<file path="src/rtl/alu_mc_if.sv">
// Opcode package and handshake interface for the multi-cycle ALU.
//   master: issues ops (in_valid_i, op_i, operand_a_i, operand_b_i) and takes
//           results (out_ready_i); sees in_ready_o, out_valid_o, result_o, err_o.
//   slave : the ALU side of the same signals.
package nyakuo_pkg;

  typedef enum logic [4:0] {
    OP_ADD, OP_ADDI, OP_SUB,
    OP_SLL, OP_SLLI, OP_SRL, OP_SRLI, OP_SRA, OP_SRAI,
    OP_XOR, OP_XORI, OP_OR, OP_ORI, OP_AND, OP_ANDI,
    OP_SLT, OP_SLTI, OP_SLTU, OP_SLTIU,
    OP_DIV, OP_DIVU, OP_REM, OP_REMU,
    OP_MUL
  } instruction;

endpackage

interface alu_mc_if #(
  parameter int unsigned XLEN = 32
) ();
  import nyakuo_pkg::*;

  logic            in_valid_i;
  logic            in_ready_o;
  instruction      op_i;
  logic [XLEN-1:0] operand_a_i;
  logic [XLEN-1:0] operand_b_i;
  logic            out_valid_o;
  logic            out_ready_i;
  logic [XLEN-1:0] result_o;
  logic            err_o;

  modport master (
    output in_valid_i, op_i, operand_a_i, operand_b_i, out_ready_i,
    input  in_ready_o, out_valid_o, result_o, err_o
  );

  modport slave (
    input  in_valid_i, op_i, operand_a_i, operand_b_i, out_ready_i,
    output in_ready_o, out_valid_o, result_o, err_o
  );

endinterface

</file>
<file path="src/rtl/alu_mc.sv">
// Multi-cycle integer ALU: single-cycle add/sub/shift/logic/compare ops and an
// iterative restoring divider (DIV/DIVU/REM/REMU) retiring DIV_RADIX_W quotient
// bits per cycle.
//   clk_i, rst_ni : clock, asynchronous active-low reset
//   flush_i       : kills an in-flight divide and any pending result
//   bus (slave)   : valid/ready op input, valid/ready registered result + err
module alu_mc
  import nyakuo_pkg::*;
#(
  parameter int unsigned XLEN        = 32,
  parameter int unsigned DIV_RADIX_W = 1
) (
  input logic    clk_i,
  input logic    rst_ni,
  input logic    flush_i,
  alu_mc_if.slave bus
);

  localparam int unsigned SHAMT_W = $clog2(XLEN);
  localparam int unsigned DIV_CYC = XLEN / DIV_RADIX_W;
  localparam int unsigned CNT_W   = $clog2(DIV_CYC);
  localparam logic [XLEN-1:0] MIN_INT = {1'b1, {(XLEN-1){1'b0}}};

  // DIV_WAIT parks a finished quotient/remainder while the output is occupied.
  typedef enum logic [1:0] {S_IDLE, S_DIV_RUN, S_DIV_WAIT} state_t;

  state_t            state_q, state_d;
  logic [XLEN-1:0]   a, b, a_abs, b_abs;
  logic [SHAMT_W-1:0] shamt;
  logic              is_div, div_signed, div_rem, div_special;
  logic [XLEN-1:0]   fast_res;
  logic              fast_err;
  logic              out_free, in_ready_c, accept, load_fast, div_start, div_done;
  logic [XLEN-1:0]   quo_q, rem_q, dvs_q;
  logic [CNT_W-1:0]  cnt_q;
  logic              neg_quo_q, neg_rem_q, is_rem_q;
  logic [XLEN:0]     rem_ext;
  logic [XLEN-1:0]   step_quo, step_rem, fin_quo, fin_rem, div_res;
  logic              out_valid_q, err_q;
  logic [XLEN-1:0]   result_q;

  assign a     = bus.operand_a_i;
  assign b     = bus.operand_b_i;
  assign shamt = b[SHAMT_W-1:0];

  // Divide decode and the cases that finish without iterating.
  always_comb begin
    is_div     = 1'b0;
    div_signed = 1'b0;
    div_rem    = 1'b0;
    case (bus.op_i)
      OP_DIV:  begin is_div = 1'b1; div_signed = 1'b1; end
      OP_DIVU: begin is_div = 1'b1; end
      OP_REM:  begin is_div = 1'b1; div_signed = 1'b1; div_rem = 1'b1; end
      OP_REMU: begin is_div = 1'b1; div_rem = 1'b1; end
      default: ;
    endcase
    div_special = is_div & ((b == '0) | (div_signed & (a == MIN_INT) & (b == '1)));
    a_abs = (div_signed & a[XLEN-1]) ? -a : a;
    b_abs = (div_signed & b[XLEN-1]) ? -b : b;
  end

  // Latency-1 results, including the divide special cases.
  always_comb begin
    fast_res = '0;
    fast_err = 1'b0;
    case (bus.op_i)
      OP_ADD, OP_ADDI:   fast_res = a + b;
      OP_SUB:            fast_res = a - b;
      OP_SLL, OP_SLLI:   fast_res = a << shamt;
      OP_SRL, OP_SRLI:   fast_res = a >> shamt;
      OP_SRA, OP_SRAI:   fast_res = $signed(a) >>> shamt;
      OP_XOR, OP_XORI:   fast_res = a ^ b;
      OP_OR, OP_ORI:     fast_res = a | b;
      OP_AND, OP_ANDI:   fast_res = a & b;
      OP_SLT, OP_SLTI:   fast_res = XLEN'($signed(a) < $signed(b));
      OP_SLTU, OP_SLTIU: fast_res = XLEN'(a < b);
      OP_DIV, OP_DIVU, OP_REM, OP_REMU:
        fast_res = (b == '0) ? (div_rem ? a : '1) : (div_rem ? '0 : MIN_INT);
      default:           fast_err = 1'b1;
    endcase
  end

  assign out_free = ~out_valid_q | bus.out_ready_i;

  // FSM outputs / handshake controls; flush masks every load.
  always_comb begin
    in_ready_c = (state_q == S_IDLE) & out_free;
    accept     = bus.in_valid_i & in_ready_c & ~flush_i;
    load_fast  = accept & (~is_div | div_special);
    div_start  = accept & is_div & ~div_special;
    div_done   = ~flush_i & out_free &
                 (((state_q == S_DIV_RUN) & (cnt_q == '0)) | (state_q == S_DIV_WAIT));
  end

  // FSM next state.
  always_comb begin
    state_d = state_q;
    if (flush_i) begin
      state_d = S_IDLE;
    end else begin
      case (state_q)
        S_IDLE:     if (div_start) state_d = S_DIV_RUN;
        S_DIV_RUN:  if (cnt_q == '0) state_d = out_free ? S_IDLE : S_DIV_WAIT;
        S_DIV_WAIT: if (out_free) state_d = S_IDLE;
        default:    state_d = S_IDLE;
      endcase
    end
  end

  // FSM state register.
  always_ff @(posedge clk_i or negedge rst_ni) begin
    if (!rst_ni) state_q <= S_IDLE;
    else         state_q <= state_d;
  end

  // One cycle of restoring division: DIV_RADIX_W shift/compare/subtract steps.
  always_comb begin
    rem_ext  = '0;
    step_rem = rem_q;
    step_quo = quo_q;
    for (int unsigned i = 0; i < DIV_RADIX_W; i++) begin
      rem_ext = {step_rem, step_quo[XLEN-1]};
      if (rem_ext >= {1'b0, dvs_q}) begin
        step_rem = XLEN'(rem_ext - {1'b0, dvs_q});
        step_quo = {step_quo[XLEN-2:0], 1'b1};
      end else begin
        step_rem = rem_ext[XLEN-1:0];
        step_quo = {step_quo[XLEN-2:0], 1'b0};
      end
    end
  end

  // Sign fixup; a parked result is already fully iterated in the registers.
  always_comb begin
    fin_quo = (state_q == S_DIV_WAIT) ? quo_q : step_quo;
    fin_rem = (state_q == S_DIV_WAIT) ? rem_q : step_rem;
    if (neg_quo_q) fin_quo = -fin_quo;
    if (neg_rem_q) fin_rem = -fin_rem;
    div_res = is_rem_q ? fin_rem : fin_quo;
  end

  // Divider registers: quo_q starts as |dividend| and shifts into the quotient.
  always_ff @(posedge clk_i or negedge rst_ni) begin
    if (!rst_ni) begin
      quo_q     <= '0;
      rem_q     <= '0;
      dvs_q     <= '0;
      cnt_q     <= '0;
      neg_quo_q <= 1'b0;
      neg_rem_q <= 1'b0;
      is_rem_q  <= 1'b0;
    end else if (div_start) begin
      quo_q     <= a_abs;
      rem_q     <= '0;
      dvs_q     <= b_abs;
      cnt_q     <= CNT_W'(DIV_CYC - 1);
      neg_quo_q <= div_signed & (a[XLEN-1] ^ b[XLEN-1]);
      neg_rem_q <= div_signed & a[XLEN-1];
      is_rem_q  <= div_rem;
    end else if (state_q == S_DIV_RUN) begin
      quo_q <= step_quo;
      rem_q <= step_rem;
      cnt_q <= cnt_q - CNT_W'(1);
    end
  end

  // Output register.
  always_ff @(posedge clk_i or negedge rst_ni) begin
    if (!rst_ni) begin
      out_valid_q <= 1'b0;
      result_q    <= '0;
      err_q       <= 1'b0;
    end else if (flush_i) begin
      out_valid_q <= 1'b0;
    end else if (load_fast | div_done) begin
      out_valid_q <= 1'b1;
      result_q    <= load_fast ? fast_res : div_res;
      err_q       <= load_fast & fast_err;
    end else if (bus.out_ready_i) begin
      out_valid_q <= 1'b0;
    end
  end

  assign bus.in_ready_o  = in_ready_c;
  assign bus.out_valid_o = out_valid_q;
  assign bus.result_o    = result_q;
  assign bus.err_o       = err_q;

endmodule

</file>
<file path="src/flat_wrapper.sv">
// flat-port wrapper written by rule: the top's interface ports become plain ports
module alu_mc_flat import nyakuo_pkg::*;
#(
  parameter int unsigned XLEN        = 32,
  parameter int unsigned DIV_RADIX_W = 1
)
  (clk_i, rst_ni, flush_i, bus_in_valid_i, bus_op_i, bus_operand_a_i, bus_operand_b_i, bus_out_ready_i, bus_in_ready_o, bus_out_valid_o, bus_result_o, bus_err_o);
  alu_mc_if #(.XLEN(XLEN)) bus_i ();
  input logic clk_i;
  input logic rst_ni;
  input logic flush_i;
  input wire logic [$bits(bus_i.in_valid_i)-1:0] bus_in_valid_i;
  input wire logic [$bits(bus_i.op_i)-1:0] bus_op_i;
  input wire logic [$bits(bus_i.operand_a_i)-1:0] bus_operand_a_i;
  input wire logic [$bits(bus_i.operand_b_i)-1:0] bus_operand_b_i;
  input wire logic [$bits(bus_i.out_ready_i)-1:0] bus_out_ready_i;
  output wire logic [$bits(bus_i.in_ready_o)-1:0] bus_in_ready_o;
  output wire logic [$bits(bus_i.out_valid_o)-1:0] bus_out_valid_o;
  output wire logic [$bits(bus_i.result_o)-1:0] bus_result_o;
  output wire logic [$bits(bus_i.err_o)-1:0] bus_err_o;
  assign bus_i.in_valid_i = bus_in_valid_i;
  assign bus_i.op_i = bus_op_i;
  assign bus_i.operand_a_i = bus_operand_a_i;
  assign bus_i.operand_b_i = bus_operand_b_i;
  assign bus_i.out_ready_i = bus_out_ready_i;
  assign bus_in_ready_o = bus_i.in_ready_o;
  assign bus_out_valid_o = bus_i.out_valid_o;
  assign bus_result_o = bus_i.result_o;
  assign bus_err_o = bus_i.err_o;
  alu_mc #(.XLEN(XLEN), .DIV_RADIX_W(DIV_RADIX_W)) u_core (.clk_i(clk_i), .rst_ni(rst_ni), .flush_i(flush_i), .bus(bus_i));
endmodule
</file>
<file path="config.mk">
export PLATFORM = ihp-sg13g2
export DESIGN_NAME = alu_mc_flat
export DESIGN_NICKNAME = d
export VERILOG_FILES = /design/src/rtl/alu_mc_if.sv /design/src/rtl/alu_mc.sv /design/src/flat_wrapper.sv
export SDC_FILE = /design/constraint.sdc
export NUM_CORES = 1
export LEC_CHECK = 0
export ABC_AREA = 0
export BUFFER_PORTS_ARGS = -buffer_cell sg13g2_buf_4
export CELL_PAD_IN_SITES_DETAIL_PLACEMENT = 0
export CELL_PAD_IN_SITES_GLOBAL_PLACEMENT = 2
export CORE_ASPECT_RATIO = 0.5
export CORE_MARGIN = 25
export CORE_UTILIZATION = 42
export CTS_CLUSTER_SIZE = 4
export DETAILED_ROUTE_END_ITERATION = 10
export GPL_ROUTABILITY_DRIVEN = 1
export MAX_ROUTING_LAYER = Metal4
export PLACE_DENSITY = 0.94
export SLEW_MARGIN = 20
export SYNTH_ARGS = -nofsm -noshare
export SYNTH_HDL_FRONTEND = slang
export SYNTH_SLANG_ARGS = --single-unit
</file>
<file path="constraint.sdc">
create_clock -name clk_i -period 6 [get_ports clk_i]
set_clock_uncertainty 0.15 [all_clocks]
set_input_delay 0.6 -clock clk_i [delete_from_list [all_inputs] [get_ports clk_i]]
set_output_delay 0.6 -clock clk_i [all_outputs]
set_load 0.005 [all_outputs]
</file>
# After elaboration in Yosys (flattened, before gate mapping)
# Cells that the tools add are included.
# W data, S select, Z words.
[op_classes] n_addsub=8 n_reduce_logical=21 n_div=0 eq_ne=29 multipliers=0 n_shift=3 mux=33 bitwise=29 order_cmp=3
[op_table] operator="$mux W32" count=16
[op_table] operator="$pmux W32 S11" count=1
[op_table] operator="$neg A32 Y32" count=4
[op_table] operator="$eq A32 B32 Y1 const B" count=2
[op_table] operator="$lt A32 B32 Y1" count=2
[op_table] operator="$sub A32 B32 Y32" count=2
[op_table] operator="$eq A5 B4 Y1 const B" count=8
[op_table] operator="$eq A5 B5 Y1 const B" count=7
[op_table] operator="$ge A33 B32 Y1" count=1
[op_table] operator="$add A32 B32 Y32" count=1
[op_table] operator="$and A32 B32 Y32" count=1
[op_table] operator="$logic_not A32 Y1" count=1
[op_table] operator="$or A32 B32 Y32" count=1
[op_table] operator="$shl A32 B5 Y32" count=1
[op_table] operator="$shr A32 B5 Y32" count=1
[op_table] operator="$sshr A32 B5 Y32" count=1
[op_table] operator="$xor A32 B32 Y32" count=1
[op_table] operator="$reduce_or A23 Y1" count=1
[op_table] operator="$reduce_or A2 Y1" count=11
[op_table] operator="$eq A5 B3 Y1 const B" count=4
[op_table] operator="$and A1 B1 Y1" count=16
[op_table] operator="$eq A5 B2 Y1 const B" count=2
[op_table] operator="$logic_not A5 Y1" count=2
[op_table] operator="$mux W2" count=5
[op_table] operator="18 further kinds" count=34
[totals] mem_bits_ro=0 latchBits=0 mem_bits_rw=0 output_inout_bits=35 regBits=140 memories=0

# Logic depth before layout (Yosys ltp)
# Gate-level depths: netlist (run 1).
[logic_depth] word_depth=12 depth_mapped=26

# Least setup slack after synthesis (run 1)
# OpenSTA, ideal clock, no wires.
[synth_path] path_kind="input port to flip-flop" from="input bus_operand_b_i[10]" to="register u_core.result_q[30], in the netlist u_core.bus.result_o[30]" setup_slack_ps=2724 setup_time_ps=139 stages=22 arrival_time_ps=2987 path_cell_list="buf_2 nor2b_1 o21ai_1 a221oi_1 nand4_1 buf_1 a221oi_1 buf_1 nor3_1 or4_1 buf_2 a221oi_1 buf_1 o21ai_1 buf_1 nand4_1 and4_1 buf_2 and2_1 a21o_1 a22oi_1 a221oi_1"
[synth_via] elab_chain_len=8
[synth_rtl] element="from (decl)" line_no="flat_wrapper.sv:15" text="input wire logic [$bits(bus_i.operand_b_i)-1:0] bus_operand_b_i;"
[synth_rtl] element="branches (longest 8 deep; another with $sub A32 B32 Y32)"
[synth_rtl] element="to (signal assigned)" line_no="alu_mc.sv:178" text="result_q <= load_fast ? fast_res : div_res;"
[synth_rtl] element="to (decl)" line_no="alu_mc.sv:40" text="logic [XLEN-1:0] result_q;"
# Parallel ways; which one is timed is not known.
# A chain may end at the register's enable or synchronous reset.

# Worst setup path in the final report (run 1)
[layout_path] from="register u_core.quo_q[31]" to="register u_core.result_q[31], in the netlist u_core.bus.result_o[31]"
[layout_via] elab_chain_len=7
[layout_rtl] element="from (decl)" line_no="alu_mc.sv:34" text="logic [XLEN-1:0] quo_q, rem_q, dvs_q;"
[layout_rtl] element="from (signal assigned)" line_no="alu_mc.sv:154" text="quo_q <= a_abs;"
[layout_rtl] element="from (signal assigned)" line_no="alu_mc.sv:162" text="quo_q <= step_quo;"
[layout_rtl] element="$sub A32 B32 Y32 or $ge A33 B32 Y1 (tied branches)" line_no="alu_mc.sv:125, alu_mc.sv:124"
[layout_rtl] element="$mux W32 or $mux W1 (tied branches)" line_no="alu_mc.sv:124" text="if (rem_ext >= {1'b0, dvs_q}) begin"
[layout_rtl] element="$mux W32, on equally long branches" line_no="alu_mc.sv:137, alu_mc.sv:136"
[layout_rtl] element="$neg A32 Y32, on equally long branches" line_no="alu_mc.sv:139, alu_mc.sv:138"
[layout_rtl] element="$mux W32, on equally long branches" line_no="alu_mc.sv:139, alu_mc.sv:138"
[layout_rtl] element="$mux W32 *" line_no="alu_mc.sv:140" text="div_res = is_rem_q ? fin_rem : fin_quo;"
[layout_rtl] element="$mux W32 *" line_no="alu_mc.sv:178"
# Every way passes the cells marked *; elsewhere a longest branch is shown, timed or not.

==> results of run 1 <==
-- worst paths after layout --
check	from	end	slack [ns]	cells after the start
setup / recovery	u_core.quo_q[31]	u_core.bus.result_o[31]	1.87	17
hold / removal	u_core.quo_q[7]	u_core.quo_q[7]	0.14	2
setup reg to reg	u_core.quo_q[31]	u_core.bus.result_o[31]	1.87	17
hold reg to reg	u_core.quo_q[7]	u_core.quo_q[7]	0.14	2
max in group asynchronous	rst_ni	u_core.rem_q[13]	3.96	6
min in group asynchronous	rst_ni	u_core.bus.result_o[9]	0.33	1
-- per-stage QoR --
stage | power [mW] | utilization (%) | hold WS [ns] | setup slack (ns) | cell area (µm²)
finish | 6.88 | 45.3 | 0.144 | 1.87 | 42600
global route | 7.27 | 45.3 | 0.162 | 1.57 | 42600
CTS | 6.80 | 45.3 | 0.144 | 1.95 | 42600
detailed placement | 5.16 | 42.9 | 0.138 | 1.79 | 40300
global placement | 5.12 | 42.9 | 0.134 | 1.85 | 40300
floorplan | 4.44 | - | 0.120 | 2.72 | 40100
-- area by class of cell --
type / count / share of cell area (%)
clock buffers: 49 / 5.22
clock inverters: 12 / 0.153
inverters: 123 / 1.59
multi-input cells: 2835 / 67.3
flip-flops and latches: 140 / 16.1
repair buffers: 455 / 9.59
-- cell families (layout without fill, tap and decap cells) --
kind of cell              Yosys count  in the layout
DFF                               140            140
muxes                             129            129
and+or+nand+nor                  1506           1506
xor gates and xnor gates          247            247
buffers and inverters             606            639
AOI/OAI and AO/OA                 953            953
-- cell usage in the layout (no fill, tap or decap), drive strengths merged --
master / netlist / routed
nor2: 345 / 345
xor2: 64 / 64
mux4: 2 / 2
a221oi: 95 / 95
nor3: 106 / 106
nand2: 398 / 398
o21ai: 409 / 409
and2: 84 / 84
inv: 123 / 135
or4: 18 / 18
nor2b: 93 / 93
or2: 38 / 38
and4: 16 / 16
dfrbpq: 140 / 140
xnor2: 183 / 183
nand3: 127 / 127
and3: 21 / 21
buf: 483 / 504
or3: 20 / 20
nand2b: 106 / 106
nor4: 56 / 56
a22oi: 104 / 104
nand3b: 17 / 17
a21o: 67 / 67
nand4: 61 / 61
mux2: 127 / 127
a21oi: 278 / 278
-- Yosys cell counts (16+ instances only) --
| cell | instances |
|---|---|
| sg13g2_o21ai_1 | 409 |
| sg13g2_nand2_1 | 397 |
| sg13g2_buf_1 | 394 |
| sg13g2_nor2_1 | 345 |
| sg13g2_a21oi_1 | 274 |
| sg13g2_xnor2_1 | 183 |
| sg13g2_dfrbpq_1 | 140 |
| sg13g2_mux2_1 | 127 |
| sg13g2_nand3_1 | 127 |
| sg13g2_inv_1 | 121 |
| sg13g2_nand2b_1 | 105 |
| sg13g2_a22oi_1 | 104 |
| sg13g2_nor3_1 | 98 |
| sg13g2_a221oi_1 | 95 |
| sg13g2_nor2b_1 | 93 |
| sg13g2_and2_1 | 84 |
| sg13g2_a21o_1 | 67 |
| sg13g2_xor2_1 | 64 |
| sg13g2_nand4_1 | 61 |
| sg13g2_buf_2 | 59 |
| sg13g2_nor4_1 | 46 |
| sg13g2_or2_1 | 38 |
| sg13g2_or3_1 | 20 |
| sg13g2_and3_1 | 19 |
| sg13g2_buf_4 | 19 |
| sg13g2_or4_1 | 18 |
| sg13g2_nand3b_1 | 17 |
| sg13g2_and4_1 | 16 |
-- power breakdown --
group / total [mW] / switching [mW] / internal (mW)
Sequential: 1.95 / 0.270 / 1.68
Combinational: 3.31 / 2.03 / 1.27
Clock: 1.63 / 0.437 / 1.19
-- state kept, by name, summed over array words and instances (netlist names) --
| name | flops |
|---|---|
| u_core.neg_quo_q | 1 |
| u_core.bus.err_o | 1 |
| u_core.bus.out_valid_o | 1 |
| u_core.is_rem_q | 1 |
| u_core.cnt_q | 5 |
| u_core.rem_q | 32 |
| u_core.bus.result_o | 32 |
| u_core.neg_rem_q | 1 |
| u_core.quo_q | 32 |
| u_core.dvs_q | 32 |
| u_core.state_q | 2 |
-- worst max-delay path, stage by stage (launching register included) --
cell and delay [ns]:
sg13g2_dfrbpq_1 0.22, sg13g2_nand2b_2 0.18, sg13g2_a221oi_1 0.24, sg13g2_or3_1 0.21, sg13g2_a21o_1 0.18, sg13g2_buf_1 0.16
sg13g2_a21o_1 0.18, sg13g2_nand3_1 0.29, sg13g2_nand2_2 0.23, sg13g2_buf_1 0.22, sg13g2_nor4_1 0.10, sg13g2_or4_1 0.28
sg13g2_nor4_2 0.24, sg13g2_nand4_1 0.43, sg13g2_nor4_2 0.30, sg13g2_and3_1 0.18, sg13g2_a22oi_1 0.07, sg13g2_a221oi_1 0.13
-- layer usage --
metal / track usage, % / vias to the layer above / part of all wire [%]
Metal2: 26.2 / 11900 / 46
Metal4: 0.644 / 0 / 6.2
Metal1: - / 12400 / -
Metal3: 20.2 / 1082 / 48
Metal5: - / - / 0
==> key figures, run 1 <==
Outcome
  • Status: complete, but fails checks
  • Violated checks: fanout limit

Global route
  • Number of global-route vias before repair: between 20000 and 25000
  • Wire length of the first global-routing pass: approximately 180000 µm
  • Initial antenna violation count: 0
  • Total overflow reported by the global router: 0
  • Global-route usage over all layers: 16.0%
  • Pin count of the biggest net entering global routing: 17

Synthesis
  • Area share of the largest cell type after synthesis: between 10% and 20%
  • Share of synthesized area occupied by flip-flops and latches: approximately 17%
  • Fraction of synthesized cell area in xor and xnor cells: around 8.9%
  • Complex-gate fraction of the synthesized area: between 20% and 30%
  • Combinational family with the most area after synthesis: simple AND/OR/NAND/NOR gates
  • Post-synthesis sequential element count: 140
  • Syn Nets: 3655
  • Top area cells in the synthesized netlist: sg13g2_dfrbpq_1 (17%), sg13g2_o21ai_1 (9.2%), sg13g2_nand2_1 (7.2%)
  • Area leader, netlist: sg13g2_dfrbpq_1
  • Number of distinct library cells after synthesis: 38
  • Count of warnings emitted by yosys: 1
  • Synth Cell Area: roughly 40000 µm²
  • Post-synthesis instance total: ~3600
  • Syn Area/Cell: 11.2 µm²
  • Share of cell area taken by muxes after synthesis: 5.93%
  • Simple-Gate Fraction of Synth Area: 32.6%
  • Top FF cell, synth: sg13g2_dfrbpq_1

Clock network
  • Setup repair bufs after CTS: 0
  • Max H-tree Level: 5
  • Clock tree buffer depth: 3
  • Hold-fix buffers, CTS: 0
  • # clock sinks: 140
  • Cell at the root of the clock tree: sg13g2_buf_16
  • PostCTS Resize Cnt: 0
  • Cts bufs inserted: 49
  • CTS clock-pin slew for the worst setup and hold paths: 0.02 ns
  • Clock network latency to the later pin of the worst-skew pair: ~0.3 ns
  • Clock tree from TritonCTS: built

STA
  • Max-slew violation count: 0
  • Max Freq: ~240 MHz
  • Post-route clock period utilization: between 60% and 70%
  • Tightest Pin Transition: 1.05 ns
  • RSZ-0062 raised after global routing: no
  • Final number of hold-violating endpoints: 0
  • Number of max-fanout violations in the final report: 1
  • Count of final setup violators: 0
  • Crit path time final: between 4 and 5 ns
  • Fin Setup TNS: 0 ns
  • Max transition margin: between 50% and 60%

Layout
  • Area used by multi-input combinational logic: 28700 µm²
  • Layout Area Growth over Synthesis: 6.09%
  • Final-stage net count: about 3700
  • Fraction of layout instances using a drive strength above 1: under 10%
  • Register Area: about 7000 µm²
  • Final standard cell count with taps included and fillers excluded: around 3600
  • # diodes: 0
  • Number of fill cells in the layout: a little under 6000

Placed design
  • Number of buffers added on ports: ~110
  • RePlAce Congestion: between 0.7 and 0.8
  • Detailed placement HPWL: 101000 µm
  • Post-placement cell count: approximately 3600

Drt
  • Post-detailed-route DRC marker count: 0
  • Routed length per placed instance: ~33 µm
  • Number of iterations in the first detailed-routing pass: 5
  • ANT nets after route: 0
  • Vias/cell: 7.03
  • Number of DRC markers in iteration 0: ~2100
  • Routed Metal4 length: between 7000 and 8000 µm
  • Vias: between 20000 and 30000
  • Routed Metal3 length: slightly below 60000 µm
  • Wire length on Metal2: between 50000 and 60000 µm
  • WL final: roughly 120000 µm

Die
  • Height of the die: ~270 µm
  • Core box area: 94000 µm²
  • Tapcell count: 0
  • Starting density of the core: 42.7%
  • Horiz. Die Dim: between 400 and 500 µm
  • I/O pin count: roughly 110
  • Number of core rows: 57
  • Die ar.: ~130000 µm²

Hold path
  • Class of the tightest hold or removal check: reg2reg

Critical path
  • CP Data Arrival Time: between 4 and 5 ns
  • Worst Path Class, Setup: reg2reg
  • Category of the worst setup path capture point: register
  • Critical path startpoint category: register
  • Data required time of the worst path: 6.00 ns
  • Worst Path Max Fanout: 8

Pwr
  • Maximum vdd drop: approximately 10 mV
  • Total power divided by cell area: 162 nW/µm²
  • Static leakage: about 3400 nW

Job
  • Max-cap violation count: 0
Power figures use the tool's default switching activity.
==> inputs of run 2 (changes only) <==
Settings changed: CORE_UTILIZATION 42 to 39, PLACE_DENSITY 0.94 to 0.88.
Clock period 6 ns to 4 ns, I/O delays scaled along.
==> run 2 against run 1 <==
Combinational power is 54% higher. Highest routed layer unchanged. Critical endpoint is now u_core.bus.result_o[30]. Largest power group unchanged. Count of clock-buffer cells in the layout stayed put. Global-route usage is 0.56 points lower. First-iteration DRC count is 3.8% higher. Critical path type unchanged. The run still ends with fanout limit unresolved.
==> key figures, run 2 (synthesis gave the netlist of run 1 again) <==
Outcome
  • Status: complete, but fails checks
  • Violated checks: fanout limit

Global route
  • Initial antenna violation count: 1
  • Global-route usage over all layers: ~15%
  • Number of global-route vias before repair: between 20000 and 25000
  • Total overflow reported by the global router: 0
  • Wire length of the first global-routing pass: 183000 µm
  • Pin count of the biggest net entering global routing: 17

Layout
  • Most frequent cells in the layout: sg13g2_o21ai_1 (409), sg13g2_nand2_1 (397), sg13g2_buf_1 (363), sg13g2_nor2_1 (345), sg13g2_a21oi_1 (274)
  • # diodes: 0
  • Design Area, Final: ~43000 µm²
  • Layout Area Growth over Synthesis: 7.04%
  • Most common library cell in the layout ignoring fill and taps: sg13g2_o21ai_1
  • Final standard cell count with taps included and fillers excluded: roughly 3600
  • Fraction of layout instances using a drive strength above 1: 5.59%
  • Final-stage net count: between 3000 and 4000

Critical path
  • Critical path's top delay family: simple AND/OR/NAND/NOR gates
  • CP Data Arrival Time: around 3.7 ns
  • Category of the worst setup path capture point: register
  • Worst-path cell chain: xor2_1 > nand2b_1 > nor4_2 > inv_1 > a22oi_1 > nand2_2 > buf_1 > a22oi_1 > nand4_1 > nor4_2 > nand4_1 > buf_1 > nor4_2 > a21oi_2 > xnor2_1 > a221oi_1
  • Worst Path Class, Setup: reg2reg
  • Library cell contributing the largest single delay on the critical path: sg13g2_nand2_2
  • Data required time of the worst path: around 4 ns
  • Critical path startpoint category: register
  • Crit-path max cell delay: 0.34 ns
  • Cell seen most often among critical-path stages: sg13g2_nor4_2
  • Count of buffering cells on the critical path with inverters included: 3
  • Worst Path Max Fanout: 8

STA
  • Max-slew violation count: 0
  • Crit path time final: around 3.7 ns
  • Post-route clock period utilization: 93.3%
  • Max transition margin: approximately 73%
  • Final number of hold-violating endpoints: 0
  • RSZ-0062 raised after global routing: yes
  • Count of final setup violators: 0
  • Tightest Pin Transition: between 0.6 and 0.7 ns
  • Fin Setup TNS: 0 ns
  • Number of max-fanout violations in the final report: 1
  • Worst hold slack across all endpoints: around 0.11 ns
  • Max Freq: ~270 MHz

Drt
  • Routed Metal3 length: slightly below 60000 µm
  • Number of DRC markers in iteration 0: about 2200
  • WL final: 125000 µm
  • Wire length on Metal2: between 50000 and 60000 µm
  • Vias: approximately 26000
  • Routed length per placed instance: 34.2 µm
  • Routed Metal4 length: 7310 µm
  • Post-detailed-route DRC marker count: 0
  • Vias/cell: 7.04
  • Number of iterations in the first detailed-routing pass: 5
  • ANT nets after route: 0

Clock network
  • Clock tree from TritonCTS: built
  • Cell at the root of the clock tree: sg13g2_buf_16
  • Max H-tree Level: 5
  • Hold-fix buffers, CTS: 0
  • Clock network latency to the later pin of the worst-skew pair: between 0.2 and 0.3 ns
  • Clock tree buffer depth: 3
  • Cts bufs inserted: 49
  • CTS clock-pin slew for the worst setup and hold paths: 0.02 ns
  • # clock sinks: 140

Die
  • Number of core rows: between 50 and 60
  • Die ar.: between 100000 and 150000 µm²
  • I/O pin count: between 100 and 150
  • Starting density of the core: approximately two fifths
  • Tapcell count: 0
  • Horiz. Die Dim: 504 µm
  • Core box area: 101000 µm²
  • Height of the die: 277 µm

Pwr
  • Maximum vdd drop: between 10 and 15 mV
  • Static leakage: 3820 nW
  • Total power divided by cell area: ~240 nW/µm²

Placed design
  • Post-placement cell count: ~3600
  • RePlAce Congestion: 0.722
  • Number of buffers added on ports: 108
  • Total placed instance area: between 40000 and 50000 µm²
  • Detailed placement HPWL: approximately 100000 µm

Job
  • Max-cap violation count: 0

Hold path
  • Class of the tightest hold or removal check: in2reg
-- run 2: worst reg2reg max path: stages, from the launching register on --
cell,delay [ns]
sg13g2_dfrbpq_1,0.27
sg13g2_xor2_1,0.19
sg13g2_nand2b_1,0.15
sg13g2_nor4_2,0.25
sg13g2_inv_1,0.13
sg13g2_a22oi_1,0.33
sg13g2_nand2_2,0.34
sg13g2_buf_1,0.19
sg13g2_a22oi_1,0.15
sg13g2_nand4_1,0.23
sg13g2_nor4_2,0.22
sg13g2_nand4_1,0.16
sg13g2_buf_1,0.17
sg13g2_nor4_2,0.23
sg13g2_a21oi_2,0.11
sg13g2_xnor2_1,0.16
sg13g2_a221oi_1,0.17
-- run 2: area by class of cell --
type                            count  area, µm²
Timing Repair Buffer              488       4450
Inverter                          123        677
Clock inverter                     12       65.3
Sequential cell                   140       6860
Clock buffer                       49       2220
Multi-Input combinational cell   2835      28700
Fill cell                        6536      58100
-- run 2: path summary, 6_finish.rpt --
path	start	endpoint	slack (ns)	cells past startpoint
max in group asynchronous	rst_ni	u_core.rem_q[26]	2.48	5
worst min-delay path	flush_i	u_core.state_q[1]	0.11	2
worst max register to register	u_core.rem_q[27]	u_core.bus.result_o[30]	0.27	16
worst min register to register	u_core.bus.result_o[25]	u_core.bus.result_o[25]	0.15	2
worst max-delay path	u_core.rem_q[27]	u_core.bus.result_o[30]	0.27	16
min in group asynchronous	rst_ni	u_core.quo_q[4]	0.20	1
-- run 2: timing repair --
action	in CTS	in global routing
hold endpoints to repair	0	0
gates resized for setup	0	3
endpoints found under the setup margin	0	6
setup buffers	0	9
-- run 2: stage by stage --
stage | setup slack (ns) | power [mW] | util [%]
3_3_place_gp | 0.204 | 7.79 | 40.1
4_1_cts | 0.155 | 10.3 | 42.4
2_1_floorplan | 0.924 | 6.66 | -
6_report | 0.268 | 10.5 | 42.5
5_1_grt | -0.0261 | 11.0 | 42.5
3_5_place_dp | 0.161 | 7.83 | 40.1
-- run 2: metal layers --
metal	GRT usage, %	share of wire (%)
Metal4	0.433	5.8
Metal5	-	0
Metal3	19.2	48
Metal2	25.8	46
-- run 2: power by group --
group / total (mW) / internal, mW / switching [mW]
Combinational: 5.10 / 1.98 / 3.11
Sequential: 2.92 / 2.51 / 0.405
Clock: 2.44 / 1.78 / 0.660
